## config.mk

```make
export PLATFORM = ihp-sg13g2
export DESIGN_NAME = spi_flash_arbiter
export DESIGN_NICKNAME = d
export VERILOG_FILES = /design/src/rtl/spi_flash_arbiter.sv
export SDC_FILE = /design/constraint.sdc
export NUM_CORES = 1
export LEC_CHECK = 0
export ABC_AREA = 0
export BUFFER_PORTS_ARGS = -buffer_cell sg13g2_buf_2
export CAP_MARGIN = 20
export CORE_MARGIN = 18
export CORE_UTILIZATION = 56
export DETAILED_ROUTE_END_ITERATION = 12
export GPL_TIMING_DRIVEN = 0
export PLACE_DENSITY = 0.8
export SETUP_SLACK_MARGIN = 0.15
export SYNTH_ARGS = -nofsm -noshare
export SYNTH_HDL_FRONTEND = slang
export SYNTH_SLANG_ARGS = --single-unit
```

## constraint.sdc

```tcl
create_clock -name clk -period 1.5 [get_ports clk]
set_input_delay 0.3 -clock clk [delete_from_list [all_inputs] [get_ports clk]]
set_output_delay 0.3 -clock clk [all_outputs]
set_load 0.01 [all_outputs]
```

## src/rtl/spi_flash_arbiter.sv

```systemverilog
// Shares the flash SPI port between the 6809 read controller and the FT2232 writer.
// Ownership is a registered FSM with a guard gap on every handover and a CPU frame timeout.
module spi_flash_arbiter #(
  parameter int GAP_CYCLES  = 4,
  parameter int SYNC_STAGES = 2,
  parameter int CPU_TIMEOUT = 4096
) (
  input  logic       clk,
  input  logic       reset,
  input  logic       i_FT_CS,
  input  logic       i_spi_ce,
  input  logic       i_ctrl_spi_clk,
  input  logic       i_ctrl_spi_mosi,
  input  logic       i_ctrl_spi_cs,
  input  logic       i_wr_spi_clk,
  input  logic       i_wr_spi_mosi,
  input  logic       i_wr_spi_cs,
  output logic       o_SPI_CLK,
  output logic       o_SPI_MOSI,
  output logic       o_SPI_CS,
  output logic       o_ctrl_grant,
  output logic       o_wr_grant,
  output logic       o_halt_n,
  output logic       o_ctrl_abort,
  output logic [1:0] o_owner
);
  localparam int TW = (CPU_TIMEOUT > 1) ? $clog2(CPU_TIMEOUT) : 1;
  localparam logic [TW-1:0] TO_LAST  = TW'(CPU_TIMEOUT - 1);
  localparam logic [7:0]    GAP_LOAD = 8'(GAP_CYCLES - 1);

  typedef enum logic [1:0] {
    S_IDLE = 2'd0,
    S_CTRL = 2'd1,
    S_WR   = 2'd2,
    S_GAP  = 2'd3
  } state_t;

  state_t                 state, state_d;
  logic                   tgt_wr, tgt_wr_d;
  logic [TW-1:0]          to_cnt, to_cnt_d;
  logic [7:0]             gap_cnt, gap_cnt_d;
  logic                   abort_d;
  logic [SYNC_STAGES-1:0] ft_sync;
  logic [SYNC_STAGES:0]   ft_chain;
  logic                   ft_req, ft_req_d, ctrl_idle;

  // ft_req_d is what ft_req becomes after this edge; it lets HALT track
  // the synchronised request without an extra cycle of lag.
  assign ft_chain  = {ft_sync, i_FT_CS};
  assign ft_req    = ~ft_chain[SYNC_STAGES];
  assign ft_req_d  = ~ft_chain[SYNC_STAGES-1];
  assign ctrl_idle = i_ctrl_spi_cs;

  always_comb begin
    state_d   = state;
    tgt_wr_d  = tgt_wr;
    to_cnt_d  = '0;
    gap_cnt_d = gap_cnt;
    abort_d   = 1'b0;
    case (state)
      S_IDLE: begin
        if (ft_req)        state_d = S_WR;
        else if (i_spi_ce) state_d = S_CTRL;
      end
      S_CTRL: begin
        if (ft_req && ctrl_idle) begin
          state_d   = S_GAP;
          tgt_wr_d  = 1'b1;
          gap_cnt_d = GAP_LOAD;
        end else if (ft_req) begin
          if (to_cnt == TO_LAST) begin
            state_d   = S_GAP;
            tgt_wr_d  = 1'b1;
            gap_cnt_d = GAP_LOAD;
            abort_d   = 1'b1;
          end else begin
            to_cnt_d = to_cnt + 1'b1;
          end
        end else if (!i_spi_ce && ctrl_idle) begin
          state_d = S_IDLE;
        end
      end
      S_WR: begin
        if (!ft_req) begin
          state_d   = S_GAP;
          tgt_wr_d  = 1'b0;
          gap_cnt_d = GAP_LOAD;
        end
      end
      default: begin
        if (gap_cnt == '0) state_d = (tgt_wr && ft_req) ? S_WR : S_IDLE;
        else               gap_cnt_d = gap_cnt - 1'b1;
      end
    endcase
  end

  always_ff @(posedge clk or negedge reset) begin
    if (!reset) begin
      state        <= S_IDLE;
      tgt_wr       <= 1'b0;
      to_cnt       <= '0;
      gap_cnt      <= '0;
      ft_sync      <= '1;
      o_ctrl_grant <= 1'b0;
      o_wr_grant   <= 1'b0;
      o_halt_n     <= 1'b1;
      o_ctrl_abort <= 1'b0;
      o_owner      <= 2'd0;
    end else begin
      state        <= state_d;
      tgt_wr       <= tgt_wr_d;
      to_cnt       <= to_cnt_d;
      gap_cnt      <= gap_cnt_d;
      ft_sync      <= ft_chain[SYNC_STAGES-1:0];
      o_ctrl_grant <= (state_d == S_CTRL);
      o_wr_grant   <= (state_d == S_WR);
      o_ctrl_abort <= abort_d;
      o_owner      <= state_d;
      // Every gap involves the writer, so the CPU stays halted until the gap ends.
      o_halt_n     <= !((state_d == S_WR) || (state_d == S_GAP) ||
                        ((state_d == S_CTRL) && ft_req_d));
    end
  end

  always_comb begin
    o_SPI_CS   = 1'b1;
    o_SPI_CLK  = 1'b0;
    o_SPI_MOSI = 1'b0;
    case (state)
      S_CTRL: begin
        o_SPI_CS   = i_ctrl_spi_cs;
        o_SPI_CLK  = i_ctrl_spi_clk;
        o_SPI_MOSI = i_ctrl_spi_mosi;
      end
      S_WR: begin
        o_SPI_CS   = i_wr_spi_cs;
        o_SPI_CLK  = i_wr_spi_clk;
        o_SPI_MOSI = i_wr_spi_mosi;
      end
      default: ;
    endcase
  end
endmodule

```

* Word-level counts from Yosys, hierarchy flattened
Index checks and enable logic that the tools add are counted.
** Storage, ports and cells
- Register bits :: 29
- Word-level logic and storage cells :: 69
** Operators by class
- $add $sub $neg :: 2
- Eq/ne operators :: 10
- Multiplexer cells :: 32
- Bitwise operators :: 3
- Reductions and logical operators :: 13
** Operators with widths (count)
- 12-bit 2-to-1 mux :: 4
- 8-bit 2-to-1 mux :: 5
- 8-bit case mux with 3 select lines :: 1
- 2-bit 2-to-1 mux :: 9
- 12-bit by 1-bit adder with 12-bit output (second input constant) :: 1
- 12-bit equality test (second input constant) :: 1
- 8-bit logical NOT :: 1
- 1-bit 2-to-1 mux :: 8
- 1-bit case mux with 2 select lines :: 4
- 8-bit by 1-bit subtractor with 8-bit output (second input constant) :: 1
- 2-bit equality test (second input constant) :: 3
- 3-bit != test (second input constant) :: 2
- 2-bit case mux with 3 select lines :: 1
- 5-bit AND reduction :: 1
- 2-bit by 1-bit equality test with 1-bit output (second input constant) :: 2
- 1-bit logical AND :: 4
- 4-bit AND reduction :: 1
- 3-bit by 1-bit != test with 1-bit output (second input constant) :: 1
- 1-bit NOT :: 3
- 1-bit logical NOT :: 2
- 2-bit logical NOT :: 1
- 1-bit logical OR :: 2
- 2-bit != test (second input constant) :: 1
- 2-bit nonzero test :: 1

* Logic depth before layout (Yosys ltp)
Gate-level depths: netlist of the first run.
- Depth after elaboration :: 10
- Gate-level depth with buffers :: 6
- Mapped depth without buffers :: 5

* Worst setup path after synthesis of the first run
OpenSTA, ideal clock, no wires.
- Kind :: register to register
- From :: register to_cnt[0]
- To :: register gap_cnt[4]
- Setup time :: 126 ps
- Arrival time :: 1107 ps
- Data required time :: 1374 ps
- Slack :: 266 ps
- Cell stages (with the launch flop) :: 7
- Buffers on the path :: 1
- Clock period less this slack :: 1234 ps
- Path through :: dfrbpq_1 -> nand4_1 -> or4_1 -> a221oi_1 -> buf_2 -> nand2b_1 -> nand3_1
** Between the ends
- Longest elaborated chain between the ends :: 3
** Ends and longest elaborated chain
- start, declared :: line 40 : logic [TW-1:0] to_cnt, to_cnt_d;
- start signal, assigned :: line 112 : to_cnt <= to_cnt_d;
- 12-bit equality test :: line 71 : if (to_cnt == TO_LAST) begin
- 3-bit != test (no line)
- 5-bit AND reduction (no line)
- end signal, assigned :: line 113 : gap_cnt <= gap_cnt_d;
- end, declared :: line 41 : logic [7:0] gap_cnt, gap_cnt_d;
No other way between the ends.
A chain may end at the register's enable or synchronous reset.

* Final worst setup path of the first run
- From :: register gap_cnt[2]
- To :: register gap_cnt[4]
** Between the ends
- Longest elaborated chain between the ends :: 3
** Ends and longest elaborated chain (line)
- 8-bit by 1-bit subtractor with 8-bit output or 8-bit logical NOT (tied branches) :: 92, 91
- 8-bit 2-to-1 mux or 3-bit by 1-bit != test with 1-bit output (tied branches)
- 8-bit case mux with 3 select lines or 5-bit AND reduction (tied branches)
Several ways; a longest one is shown, not always the timed one. The select of a mux whose other input is x is not followed.

==> summary.md, run 1 <==
The run finished with clean final reports. The average instance in the mapped netlist occupies 16.7 µm². In this run the clock root is driven by a sg13g2_buf_2. TritonCTS built the clock tree.

Adding up every negative setup slack in the final design gives 0 ns. After detailed routing, the number of remaining DRC violations is 0. The run gives 0.584 as the effective utilization at floorplan.

For the worst flop-to-flop path, the logic depth is 6. The most common cell in the synthesized netlist is sg13g2_dfrbpq_1. The worst register-to-register path begins at gap_cnt[2]$_DFFE_PN0P_.

The final-report hold violation count is 0, and the area of placed instances is 2690 µm². The worst slew slack as a fraction of its limit is 0.873, and the antenna cell count is 0. The tools report the via count of the first global-routing pass as 1096. The number of cell rows was 17; the count of fill cells added during filler insertion was 207. The number of antenna violations at the first check in global routing is 0, and the worst setup slack for register-to-register paths is 0.25 ns. The number of nets produced by synthesis was 159. Classification of the worst setup path: register to register. The floorplan step set the die height to 103 µm. Entering global routing, the biggest net connects 9 pins.

The detail route stage leaves a number of antenna-violating nets equal to 0. The CTS buffer count is 9, and the overall fraction of global-route tracks in use is 0.0556. Summed over all layers, the global routing overflow is 0. The H-tree level count is 3. Required arrival time at the worst endpoint: 1.61 ns. After layout, the minimum clock period comes to 1.25 ns.

The number of warning messages in the yosys log came out at 1. The classification of the worst-slack hold path was primary input to register. The port buffer count is 18, and the slew of the pin with the lowest slew margin is 0.318 ns.

The switching share of total power came out at 0.244. The tree built by TritonCTS fans out to 29 sinks. The final critical-path share of the clock period is 0.835, and the flip-flop and latch count after synthesis is 29. The tools report the number of max-fanout violations in the final report as 0.

For this block, the routed nets add up to 3770 µm of wire. Element type at the critical path end: a register. The hold buffer count at CTS was 0; the power density over the cells was 725 nW/µm². The worst register-to-register path ends at gap_cnt[4]$_DFFE_PN0P_. The fraction of post-synthesis cell area in the top cell type by area works out to 0.572. The tools report the register area share after synthesis as 0.572. Setup repair after global routing left no endpoint under its margin. By count the netlist is led by sg13g2_dfrbpq_1 (29), sg13g2_nor2_1 (21), sg13g2_inv_1 (17).

Setup slack on the critical path of the routed design comes to 0.247 ns. Summing every instance area after synthesis gives 2480 µm². The share of total power in the clock network was 0.144; the layout overhead on the synthesized area was 12.9%.

Among all flip-flop cells after synthesis, the most frequent one is sg13g2_dfrbpq_1. The top cell type by total area after synthesis is sg13g2_dfrbpq_1. The detailed placer's ending HPWL came out at 2860 µm. The worst hold endpoint was ft_sync[0]$_DFF_PN1_.

The clock insertion delay at the later pin of the skew report came out at 0.23 ns. Setup violations remaining at the end of the flow were counted as 0. The design draws 2.03 mW. Clock skew on the completed layout was measured at 0.00971 ns. For the sequential power share, the log shows 0.648. Pin placement for this block handled 19 I/O pins.

The tool flagged a number of max-cap violations equal to 0. In this run the power spent charging and discharging nets is 0.495 mW. The first global-routing pass estimated 6330 µm of wire. For the area inside the core boundary, the log shows 4260 µm². Synthesis produced 149 cells. The peak fanout along the critical path works out to 8.

The final count of pins violating max slew was 0; the die outline width was 103 µm. The congestion estimate from routability-driven global placement came to 0.542. Dividing the detail-routed via count by the number of cells gives 5.82.

Timing analysis after detailed placement gives a worst setup slack of 0.0528 ns. For this block, the initial DRC count from the detailed router was 68. Sorting the synthesized cells by area gives the leading types as sg13g2_dfrbpq_1 (57%), sg13g2_nor2_1 (6.1%), sg13g2_a21oi_1 (4.0%). The floorplan step defined a die boundary enclosing 10500 µm². Cell internal power was estimated by the tool at 1.54 mW. After clock tree synthesis, the clock-pin slew on the worst setup and hold paths is 0.05 ns. For the combinational cell fraction of total power, the log shows 0.208. The category of the worst setup path launch point was a register.

The tightest hold path in the finished design has a slack of 0.176 ns. Across all layers, the routed design uses 1082 vias. The longest clock path from root to sink contains 2 buffers. The critical path data arrival time is 1.36 ns. The routed wirelength normalized by instance count is 20.3 µm, and the count of TritonRoute iterations in the first routing pass is 4. Total non-filler cell area in the finished layout: 2800 µm².

The design received a total of 0 well taps at floorplan. VDD sags by at most 6.53 mV. The startpoint identified for the worst hold timing path is i_FT_CS. The number of stages on the worst hold path came out at 2. Peak clock frequency supported by timing: 0.798 GHz. For the leakage power, the log shows 104 nW. The share of final-layout standard cells stronger than drive strength 1 was 0.156; the number of different library cells in the post-synthesis netlist was 20. Count of nets after finishing: 195.
## final cells by class
class / instances / area (µm²) / area share
inverter: 17 / 92.5 / 0.0330
timing repair buffer: 25 / 214 / 0.0764
sequential: 29 / 1420 / 0.507
clock inverter: 3 / 16.3 / 0.00583
clock buffer: 9 / 81.6 / 0.0291
multi-input combinational: 101 / 962 / 0.343
buffer: 2 / 16.3 / 0.00583
## timing repair
| item | CTS | global route |
|---|---|---|
| endpoints found under the setup margin | 8 | 1 |
| endpoints found under the hold margin | 0 | 0 |
| gates resized for setup | 0 | 1 |
| setup buffers | 1 | 0 |
## logic make-up (layout without fill, tap and decap cells)
group | count (synthesis) | count (layout) | synth area share
DFF | 29 | 29 | 0.572
and+or+nand+nor | 64 | 64 | 0.217
buffers and inverters | 19 | 56 | 0.0438
AOI/OAI and AO/OA | 26 | 26 | 0.103
xor gates and xnor gates | 11 | 11 | 0.0643
## layout by cell type, fill, tap and decap left out, types with 5 or more instances in the layout
| cell | Yosys | routed |
|---|---|---|
| sg13g2_a22oi_1 | 8 | 8 |
| sg13g2_buf_1 | 1 | 8 |
| sg13g2_a21oi_1 | 11 | 11 |
| sg13g2_buf_2 | 1 | 28 |
| sg13g2_xnor2_1 | 6 | 6 |
| sg13g2_inv_1 | 17 | 20 |
| sg13g2_nor2_1 | 21 | 21 |
| sg13g2_xor2_1 | 5 | 5 |
| sg13g2_o21ai_1 | 6 | 6 |
| sg13g2_nand3_1 | 7 | 7 |
| sg13g2_dfrbpq_1 | 29 | 29 |
| sg13g2_nand2b_1 | 6 | 6 |
| sg13g2_nand2_1 | 12 | 12 |
## state kept, by name, indices dropped and copies added (netlist names)
| signal | cells |
|---|---|
| o_ctrl_grant | 1 |
| o_wr_grant | 1 |
| o_halt_n | 1 |
| tgt_wr | 1 |
| to_cnt | 12 |
| o_ctrl_abort | 1 |
| state | 2 |
| gap_cnt | 8 |
| ft_sync | 2 |
## worst max-delay path by stage
stage                            from                     end  slack, ns  cells after the start
2_1_floorplan     to_cnt[0]$_DFF_PN0_  gap_cnt[4]$_DFFE_PN0P_       0.27                      6
4_1_cts            state[1]$_DFF_PN0_               o_SPI_CLK       0.25                      4
5_1_grt        gap_cnt[2]$_DFFE_PN0P_  gap_cnt[4]$_DFFE_PN0P_       0.16                      6
3_3_place_gp      to_cnt[0]$_DFF_PN0_  gap_cnt[4]$_DFFE_PN0P_       0.08                      6
3_5_place_dp      to_cnt[0]$_DFF_PN0_  gap_cnt[4]$_DFFE_PN0P_       0.05                      6
6_report       gap_cnt[2]$_DFFE_PN0P_  gap_cnt[4]$_DFFE_PN0P_       0.25                      6
## stage by stage
stage / utilization / std cells
floorplan: - / 149
global placement: 0.622 / 167
detailed placement: 0.632 / 173
CTS: 0.657 / 186
global route: 0.659 / 186
finish: 0.659 / 186
## critical path: stages, from the launching register on
cell and delay (ns):
sg13g2_dfrbpq_1 0.20, sg13g2_or4_1 0.25, sg13g2_nor3_1 0.25, sg13g2_a221oi_1 0.15
sg13g2_buf_2 0.15, sg13g2_nand2b_1 0.09, sg13g2_nand3_1 0.05
## metal layers
| layer | part of all wire | up-vias | wire length [µm] | GRT usage |
|---|---|---|---|---|
| Metal1 | - | 594 | - | - |
| Metal2 | 0.52 | 459 | 1970 | 0.149 |
| Metal3 | 0.44 | 29 | 1680 | 0.0825 |
| Metal4 | 0.033 | 0 | 126 | 0 |
| Metal5 | 0 | - | 0 | 0 |
## power by group through the flow
stage	logic [mW]	clock network, mW	registers (mW)
2_1_floorplan	0.285	0	1.32
3_3_place_gp	0.404	0	1.32
3_5_place_dp	0.423	0	1.33
4_1_cts	0.427	0.303	1.32
5_1_grt	0.485	0.338	1.33
6_report	0.423	0.293	1.32
(Power assumes the default switching activity.)
==> run 2, diff against run 1 <==
CORE_UTILIZATION = 51   (was 56)
PLACE_DENSITY = 0.77   (was 0.8)
clock period = 1.07 ns   (was 1.5 ns; I/O delays follow)
==> run 2 against run 1 <==
The run now ends with setup timing unresolved. Cell count rose by 16%. Clock skew rose by 0.0018 ns. First-iteration DRC count grew 66%. Sequential share of layout area decreased by 5.1 points. Critical path depth unchanged.
==> summary.md, run 2 (synthesis results as in run 1) <==
The run gives 29 (unchanged) as the number of sinks driven by the clock tree. The run gives -0.165 ns (-0.412 ns) as the setup slack of the critical path after layout. The overall fraction of global-route tracks in use is 0.0621 (+0.00650), and the effective utilization at floorplan is 0.528 (-0.0554).

Power density over the cells: 989 nW/µm² (+36%). The layout overhead on the synthesized area was 28.3%. The count of fill cells added during filler insertion came out at 209 (+0.97%). The logs give 0 (unchanged) for the global-route congestion overflow total and 9 (unchanged) for the pin count of the biggest net entering global routing. The logs give 9 (unchanged) for the CTS buffer count and 18 (+1) for the number of cell rows.

The antenna cell count was 0 (unchanged); the global-route wire length before repair was 7370 µm (+16%). The minimum clock period after layout was 1.24 ns (-0.0176 ns); the number of standard cells in the final layout excluding fillers was 216 (+16%). The largest registers in the layout are to_cnt: 12 flops, gap_cnt: 8 flops. The via count of the first global-routing pass came out at 1200 (+9.5%). The post-CTS clock slew at the launch and capture registers of the worst setup and hold paths is 0.06 ns (about the same). The total area of sequential cells was 1450 µm² (+2.2%).

Share of final-layout standard cells stronger than drive strength 1: 0.324 (+0.168). The run finished, with violations left. Traced cell by cell, the critical path runs through nand4_1 > or4_1 > a221oi_1 > buf_2 > nand2b_1 > nand3_1. STA classifies the critical path startpoint as a register.

The violation count after the first detailed-route iteration came out at 113 (+66%). Setup repair after global routing could not meet its margin everywhere. Number of antenna violations at the first check in global routing: 0 (unchanged).

The largest register by flop count was to_cnt. The maximum count of clock buffers along a single path was 2 (unchanged); the peak supply drop was 8.94 mV (+37%). In the layout the commonest cells are sg13g2_buf_1 (32), sg13g2_buf_2 (31), sg13g2_inv_1 (18). The final critical-path share of the clock period is 1.15 (+0.319).

The tools report the number of violations of the max-capacitance limit as 0 (unchanged). The routed wirelength normalized by instance count is 21.8 µm (+7.3%), and the number of flip-flops under the largest register name is 12 (unchanged). The die outline width was 106 µm (+3.1%). The run gives 0 (unchanged) as the tapcell count.

Worst-case setup slack after placement: -0.322 ns (-0.375 ns). The run gives 11200 µm² (+6.3%) as the floorplan die area. The port buffer count is 18 (unchanged), and the weighted congestion reported at the end of routability-driven placement is 0.436 (-20%). The clock insertion delay at the later pin of the skew report came out at 0.23 ns (about the same).

For the final-report hold violation count, the log shows 0 (unchanged). The number of primary I/O pins is 19 (unchanged), and the number of vias per cell after detailed routing is 5.78 (-0.68%). The largest individual stage delay along the critical path comes from the cell sg13g2_or4_1. The required arrival time at the worst endpoint came out at 1.18 ns (-0.43 ns).

The run gives 1030 µm² (+7.5%) as the area used by multi-input combinational logic. The run gives 117 nW (+12%) as the leakage power. The classification of the worst-slack hold path was primary input to register. TritonCTS built the clock tree.

The peak clock frequency supported by timing is 0.810 GHz (+1.4%). The logs give 0.878 (+0.00490) for the worst slew slack as a fraction of its limit and 4700 µm (+25%) for the wire length after detailed routing. The tools report the number of antenna-violating nets in the routed design as 0 (unchanged). For the final count of pins violating max slew, the log shows 0 (unchanged). The worst-case clock skew is 0.0115 ns (+0.00182 ns), and the area of placed instances is 2690 µm² (-0.13%).

The worst setup path is of the register to register kind. The tools report the utilization of the core after routing as 0.677 (+0.0189). The count of TritonRoute iterations in the first routing pass is 4 (unchanged). The highest cell delay on the worst timing path came out at 0.27 ns (+0.02 ns). The most common cell after layout, fill and taps aside was sg13g2_buf_1. For the number of max-fanout violations in the final report, the log shows 0 (unchanged). Hold buffer count at CTS: 0 (unchanged).

The slew of the pin with the lowest slew margin was 0.306 ns (-0.0123 ns); the peak fanout along the critical path was 6 (-2). For the area inside the core boundary, the log shows 4700 µm² (+10%). The logs give 0 (unchanged) for the post-detailed-route DRC marker count and 1.35 ns (about the same) for the critical path data arrival time. The detailed placer's ending HPWL came out at 3000 µm (+5.0%).

For the total non-filler cell area in the finished layout, the log shows 3190 µm² (+14%). The run gives 12 (+12) as the final count of negative-setup-slack endpoints. The tools report the element type at the critical path end as a register.

The tools report the total negative setup slack as -1.22 ns (-1.22 ns). The checks that failed: setup timing. The height of the chip was 106 µm (+3.1%); the count of vias placed by the detailed router was 1248 (+15%).

The H-tree level count was 3 (unchanged). The logs give 172 (-0.58%) for the total placed cells including tap cells and 221 (+13%) for the count of nets after finishing. The tools report the root buffer cell as sg13g2_buf_2.
run 2: repair_timing:
item | CTS | global route
setup buffers | 21 | 7
resized for setup | 28 | 16
endpoints found under the hold margin | 0 | 0
setup endpoints to repair | 29 | 29
cloned | 0 | 0
pin swaps | 15 | 15
run 2: final timing paths:
check	start	end	slack [ns]	cells past startpoint
hold reg to reg	ft_sync[0]$_DFF_PN1_	ft_sync[1]$_DFF_PN1_	0.23	0
max in group asynchronous	reset	o_halt_n$_DFF_PN1_	0.36	3
hold / removal	i_FT_CS	ft_sync[0]$_DFF_PN1_	0.08	2
setup reg to reg	to_cnt[8]$_DFF_PN0_	gap_cnt[4]$_DFFE_PN0P_	-0.17	6
min in group asynchronous	reset	state[1]$_DFF_PN0_	0.17	1
setup / recovery	to_cnt[8]$_DFF_PN0_	gap_cnt[4]$_DFFE_PN0P_	-0.17	6
run 2: where the power goes:
part,switching (mW),internal [mW]
registers,0.114,1.75
clock network,0.262,0.215
logic,0.443,0.368
total,0.819,2.33
run 2: routing by layer:
layer	up-vias	GRT usage	share of wire	wire length, µm
Metal1	645	-	-	-
Metal2	545	0.171	0.54	2550
Metal3	58	0.0831	0.39	1840
Metal4	0	0.00619	0.066	309
Metal5	-	0	0	0
run 2: through the flow:
step           power [mW]  hold WS (ns)
2_1_floorplan        2.25         0.193
3_3_place_gp         2.42         0.197
3_5_place_dp         2.47         0.201
4_1_cts              3.11        0.0663
5_1_grt              3.30        0.0464
6_report             3.15        0.0786
run 2: critical path: cells and delay by family (launching register included):
kind	cells	cell delay, ns
AND/OR/NAND/NOR	4	0.55
flip-flops	1	0.22
AO/OA/AOI/OAI	1	0.18
buffers and inverters	1	0.16
run 2: final cells by class:
type                       count  area share
timing repair buffer          51       0.143
sequential                    29       0.456
inverter                      17      0.0313
clock buffer                  13      0.0347
buffer                         2     0.00569
multi-input combinational    101       0.325
clock inverter                 3     0.00513
==> run 3, diff against run 2 <==
CORE_UTILIZATION = 56   (was 51)
PLACE_DENSITY = 0.8   (was 0.77)
clock period = 1.4 ns   (was 1.07 ns; I/O delays follow)
==> run 3 against run 2 <==
The run now ends clean. Fmax is 3.7% higher. Clock skew down 0.0016 ns. Sequential power is 24% lower. Via count decreased by 10%. First-iteration DRC count down 13%. Total power decreased by 30%. Largest power group unchanged. Non-clock buffer count decreased by 18. Cell count fell by 10%. Utilization shrank 0.057 points. Global-route usage down 0.65 points.
==> summary.md, run 3 (synthesis results as in run 1) <==
The run gives 7.33 mV (-18%) as the peak supply drop. The number of max-fanout violations in the final report is 0 (unchanged), and the peak fanout along the critical path is 7 (+1). The logs give 0.0556 (-0.00650) for the overall fraction of global-route tracks in use and 17 (-1) for the number of cell rows. The tools report the global-route congestion overflow total as 0 (unchanged).

The Metal2 global-route usage came out at 0.149 (-0.0223). The run gives 0.542 (+24%) as the weighted congestion reported at the end of routability-driven placement. The number of stages on the worst hold path is 2 (unchanged). Worst-case setup slack after placement: -0.0472 ns (+0.275 ns). For the final count of negative-setup-slack endpoints, the log shows 0 (-12). to_cnt holds more flip-flops than any other register. The floorplan die area was 10500 µm² (-5.9%); the worst-case clock skew was 0.00997 ns (-0.00157 ns). The logs give 0.157 ns (+0.0788 ns) for the final hold slack and 0 (unchanged) for the antenna cell count. The most congested layer reported by global routing was Metal2. The worst hold path begins at i_FT_CS. The logs give 29 (unchanged) for the number of sinks driven by the clock tree and 4 (unchanged) for the count of TritonRoute iterations in the first routing pass. Tapcell count: 0 (unchanged). For this design, the slowest cell found on the critical path is sg13g2_or4_1. In the final layout, the registers with the most flip-flops are to_cnt: 12 flops, gap_cnt: 8 flops. The detailed placer's ending HPWL is 2860 µm (-4.8%), and the count of fill cells added during filler insertion is 207 (-0.96%). Traced cell by cell, the critical path runs through nand4_1 > or4_1 > a221oi_1 > buf_2 > nand2b_1 > nand3_1. Setup repair after global routing could not meet its margin everywhere.

The count of vias placed by the detailed router was 1121 (-10%). The tools report the global-route wire length before repair as 6330 µm (-14%). For the post-detailed-route DRC marker count, the log shows 0 (unchanged).

The layout overhead on the synthesized area is 16.0%, and the count of nets after finishing is 203 (-8.1%). The via count of the first global-routing pass is 1096 (-8.7%), and the post-CTS clock slew at the launch and capture registers of the worst setup and hold paths is 0.05 ns (about the same). For the number of antenna-violating nets in the routed design, the log shows 0 (unchanged). The number of standard cells in the final layout excluding fillers is 194 (-10%), and the maximum count of clock buffers along a single path is 2 (unchanged).

The tools report the worst hold endpoint as ft_sync[0]$_DFF_PN1_. The required arrival time at the worst endpoint was 1.50 ns (+0.32 ns). For the worst slew slack as a fraction of its limit, the log shows 0.875 (-0.00362).

The H-tree level count was 3 (unchanged). The total area of sequential cells is 1430 µm² (-1.6%). TritonCTS built the clock tree. The classification of the worst-slack hold path was primary input to register. The total non-filler cell area in the finished layout is 2880 µm² (-9.6%), and the CTS buffer count is 9 (unchanged). The height of the chip is 103 µm (-3.0%), and the effective utilization at floorplan is 0.584 (+0.0554). Total placed cells including tap cells: 173 (+0.58%). Setup slack of the critical path after layout: 0.210 ns (+0.375 ns).

Clock insertion delay at the later pin of the skew report: 0.23 ns (about the same). The tools report the area inside the core boundary as 4260 µm² (-9.5%). The flow ran to the end, and the final reports show no timing, DRC or antenna violations. For the number of violations of the max-capacitance limit, the log shows 0 (unchanged).

The highest cell delay on the worst timing path works out to 0.25 ns (-0.02 ns). Leaving out fill and tap cells, the most frequent cell in the layout is sg13g2_buf_2. The final critical-path share of the clock period was 0.850 (-0.304). Broken down by cell family, the worst path's largest delay share belongs to simple AND/OR/NAND/NOR gates. STA classifies the critical path startpoint as a register. The element type at the critical path end was a register. The routed wirelength normalized by instance count is 20.0 µm (-8.1%), and the port buffer count is 18 (unchanged). The number of buffers and inverters on the critical path was 1 (unchanged). The tools report the critical path data arrival time as 1.29 ns (-0.06 ns). The number of flip-flops under the largest register name is 12 (unchanged), and the leakage power is 99.8 nW (-14%).

The tools report the final count of pins violating max slew as 0 (unchanged). The violation count after the first detailed-route iteration is 98 (-13%), and the count of cells along the worst register-to-register path is 6 (unchanged). The share of final-layout standard cells stronger than drive strength 1 was 0.186 (-0.139).

The wire length after detailed routing is 3880 µm (-17%). The area of placed instances is 2690 µm² (+0.14%). In this run the critical register-to-register path is captured at gap_cnt[4]$_DFFE_PN0P_.

The fraction of Metal4 tracks used by global routing came out at 0 (-0.00619). The classification of the worst setup path was register to register. The power density over the cells works out to 768 nW/µm² (-22%). The run gives 0.0825 (-0.000575) as the Metal3 usage in global routing. The number of vias per cell after detailed routing was 5.78 (about the same); the number of antenna violations at the first check in global routing was 0 (unchanged).

The minimum clock period after layout is 1.19 ns (-0.0446 ns), and the area used by multi-input combinational logic is 973 µm² (-6.0%). Number of primary I/O pins: 19 (unchanged). The logs give 2.21 mW (-30%) for the post-route total power and 9 (unchanged) for the pin count of the biggest net entering global routing. The run gives 0.21 ns (+0.37 ns) as the worst setup slack for register-to-register paths. The tools report the root buffer cell as sg13g2_buf_2.

The peak clock frequency supported by timing is 0.840 GHz (+3.7%), and the final-report hold violation count is 0 (unchanged). The die outline width was 103 µm (-3.0%). Source of the worst register-to-register timing path: to_cnt[6]$_DFF_PN0_. In the layout the commonest cells are sg13g2_buf_2 (29), sg13g2_dfrbpq_1 (25), sg13g2_nor2_1 (21). The slew of the pin with the lowest slew margin is 0.315 ns (+0.00907 ns).
==> run 3: worst max-delay path by stage <==
stage	from	endpoint	slack (ns)	cells after the start
after floorplan	to_cnt[0]$_DFF_PN0_	gap_cnt[4]$_DFFE_PN0P_	0.17	6
after global placement	to_cnt[0]$_DFF_PN0_	gap_cnt[4]$_DFFE_PN0P_	-0.02	6
after detailed placement	to_cnt[0]$_DFF_PN0_	gap_cnt[4]$_DFFE_PN0P_	-0.05	6
after CTS	to_cnt[0]$_DFF_PN0_	gap_cnt[4]$_DFFE_PN0P_	0.16	6
after global routing	to_cnt[6]$_DFF_PN0_	gap_cnt[4]$_DFFE_PN0P_	0.13	6
final	to_cnt[6]$_DFF_PN0_	gap_cnt[4]$_DFFE_PN0P_	0.21	6
==> run 3: timing repair <==
item / CTS / global route
pin swaps: 0 / 4
resized for setup: 0 / 7
gates cloned: 0 / 0
setup endpoints to repair: 10 / 23
setup buffers: 1 / 8
hold buffers: 0 / 0
==> run 3: worst register-to-register path, stage by stage (launching register included) <==
cell	delay (ns)
sg13g2_dfrbpq_1	0.22
sg13g2_nand4_1	0.16
sg13g2_or4_1	0.25
sg13g2_a221oi_1	0.15
sg13g2_buf_2	0.14
sg13g2_nand2b_1	0.08
sg13g2_nand3_1	0.08
==> run 3: power by group <==
part | total (mW) | internal [mW] | switching (mW)
sequential | 1.42 | 1.32 | 0.0908
clock | 0.313 | 0.132 | 0.181
combinational | 0.484 | 0.213 | 0.271
==> run 3: area by class of cell <==
type / count / area share
sequential: 29 / 0.496
multi-input combinational: 101 / 0.338
timing repair buffer: 33 / 0.0951
inverter: 17 / 0.0321
clock buffer: 9 / 0.0283
clock inverter: 3 / 0.00567
buffer: 2 / 0.00567
==> run 3: stage by stage <==
| step | setup TNS [ns] | utilization |
|---|---|---|
| after floorplan | 0 | - |
| after global routing | 0 | 0.677 |
| after global placement | -0.0243 | 0.622 |
| after detailed placement | -0.0472 | 0.632 |
| after CTS | 0 | 0.657 |
| final | 0 | 0.677 |
==> run 3: routing by layer <==
metal / wire, µm / vias to the layer above
Metal5: 0 / -
Metal4: 105 / 0
Metal3: 1720 / 20
Metal2: 2060 / 492
Metal1: - / 609
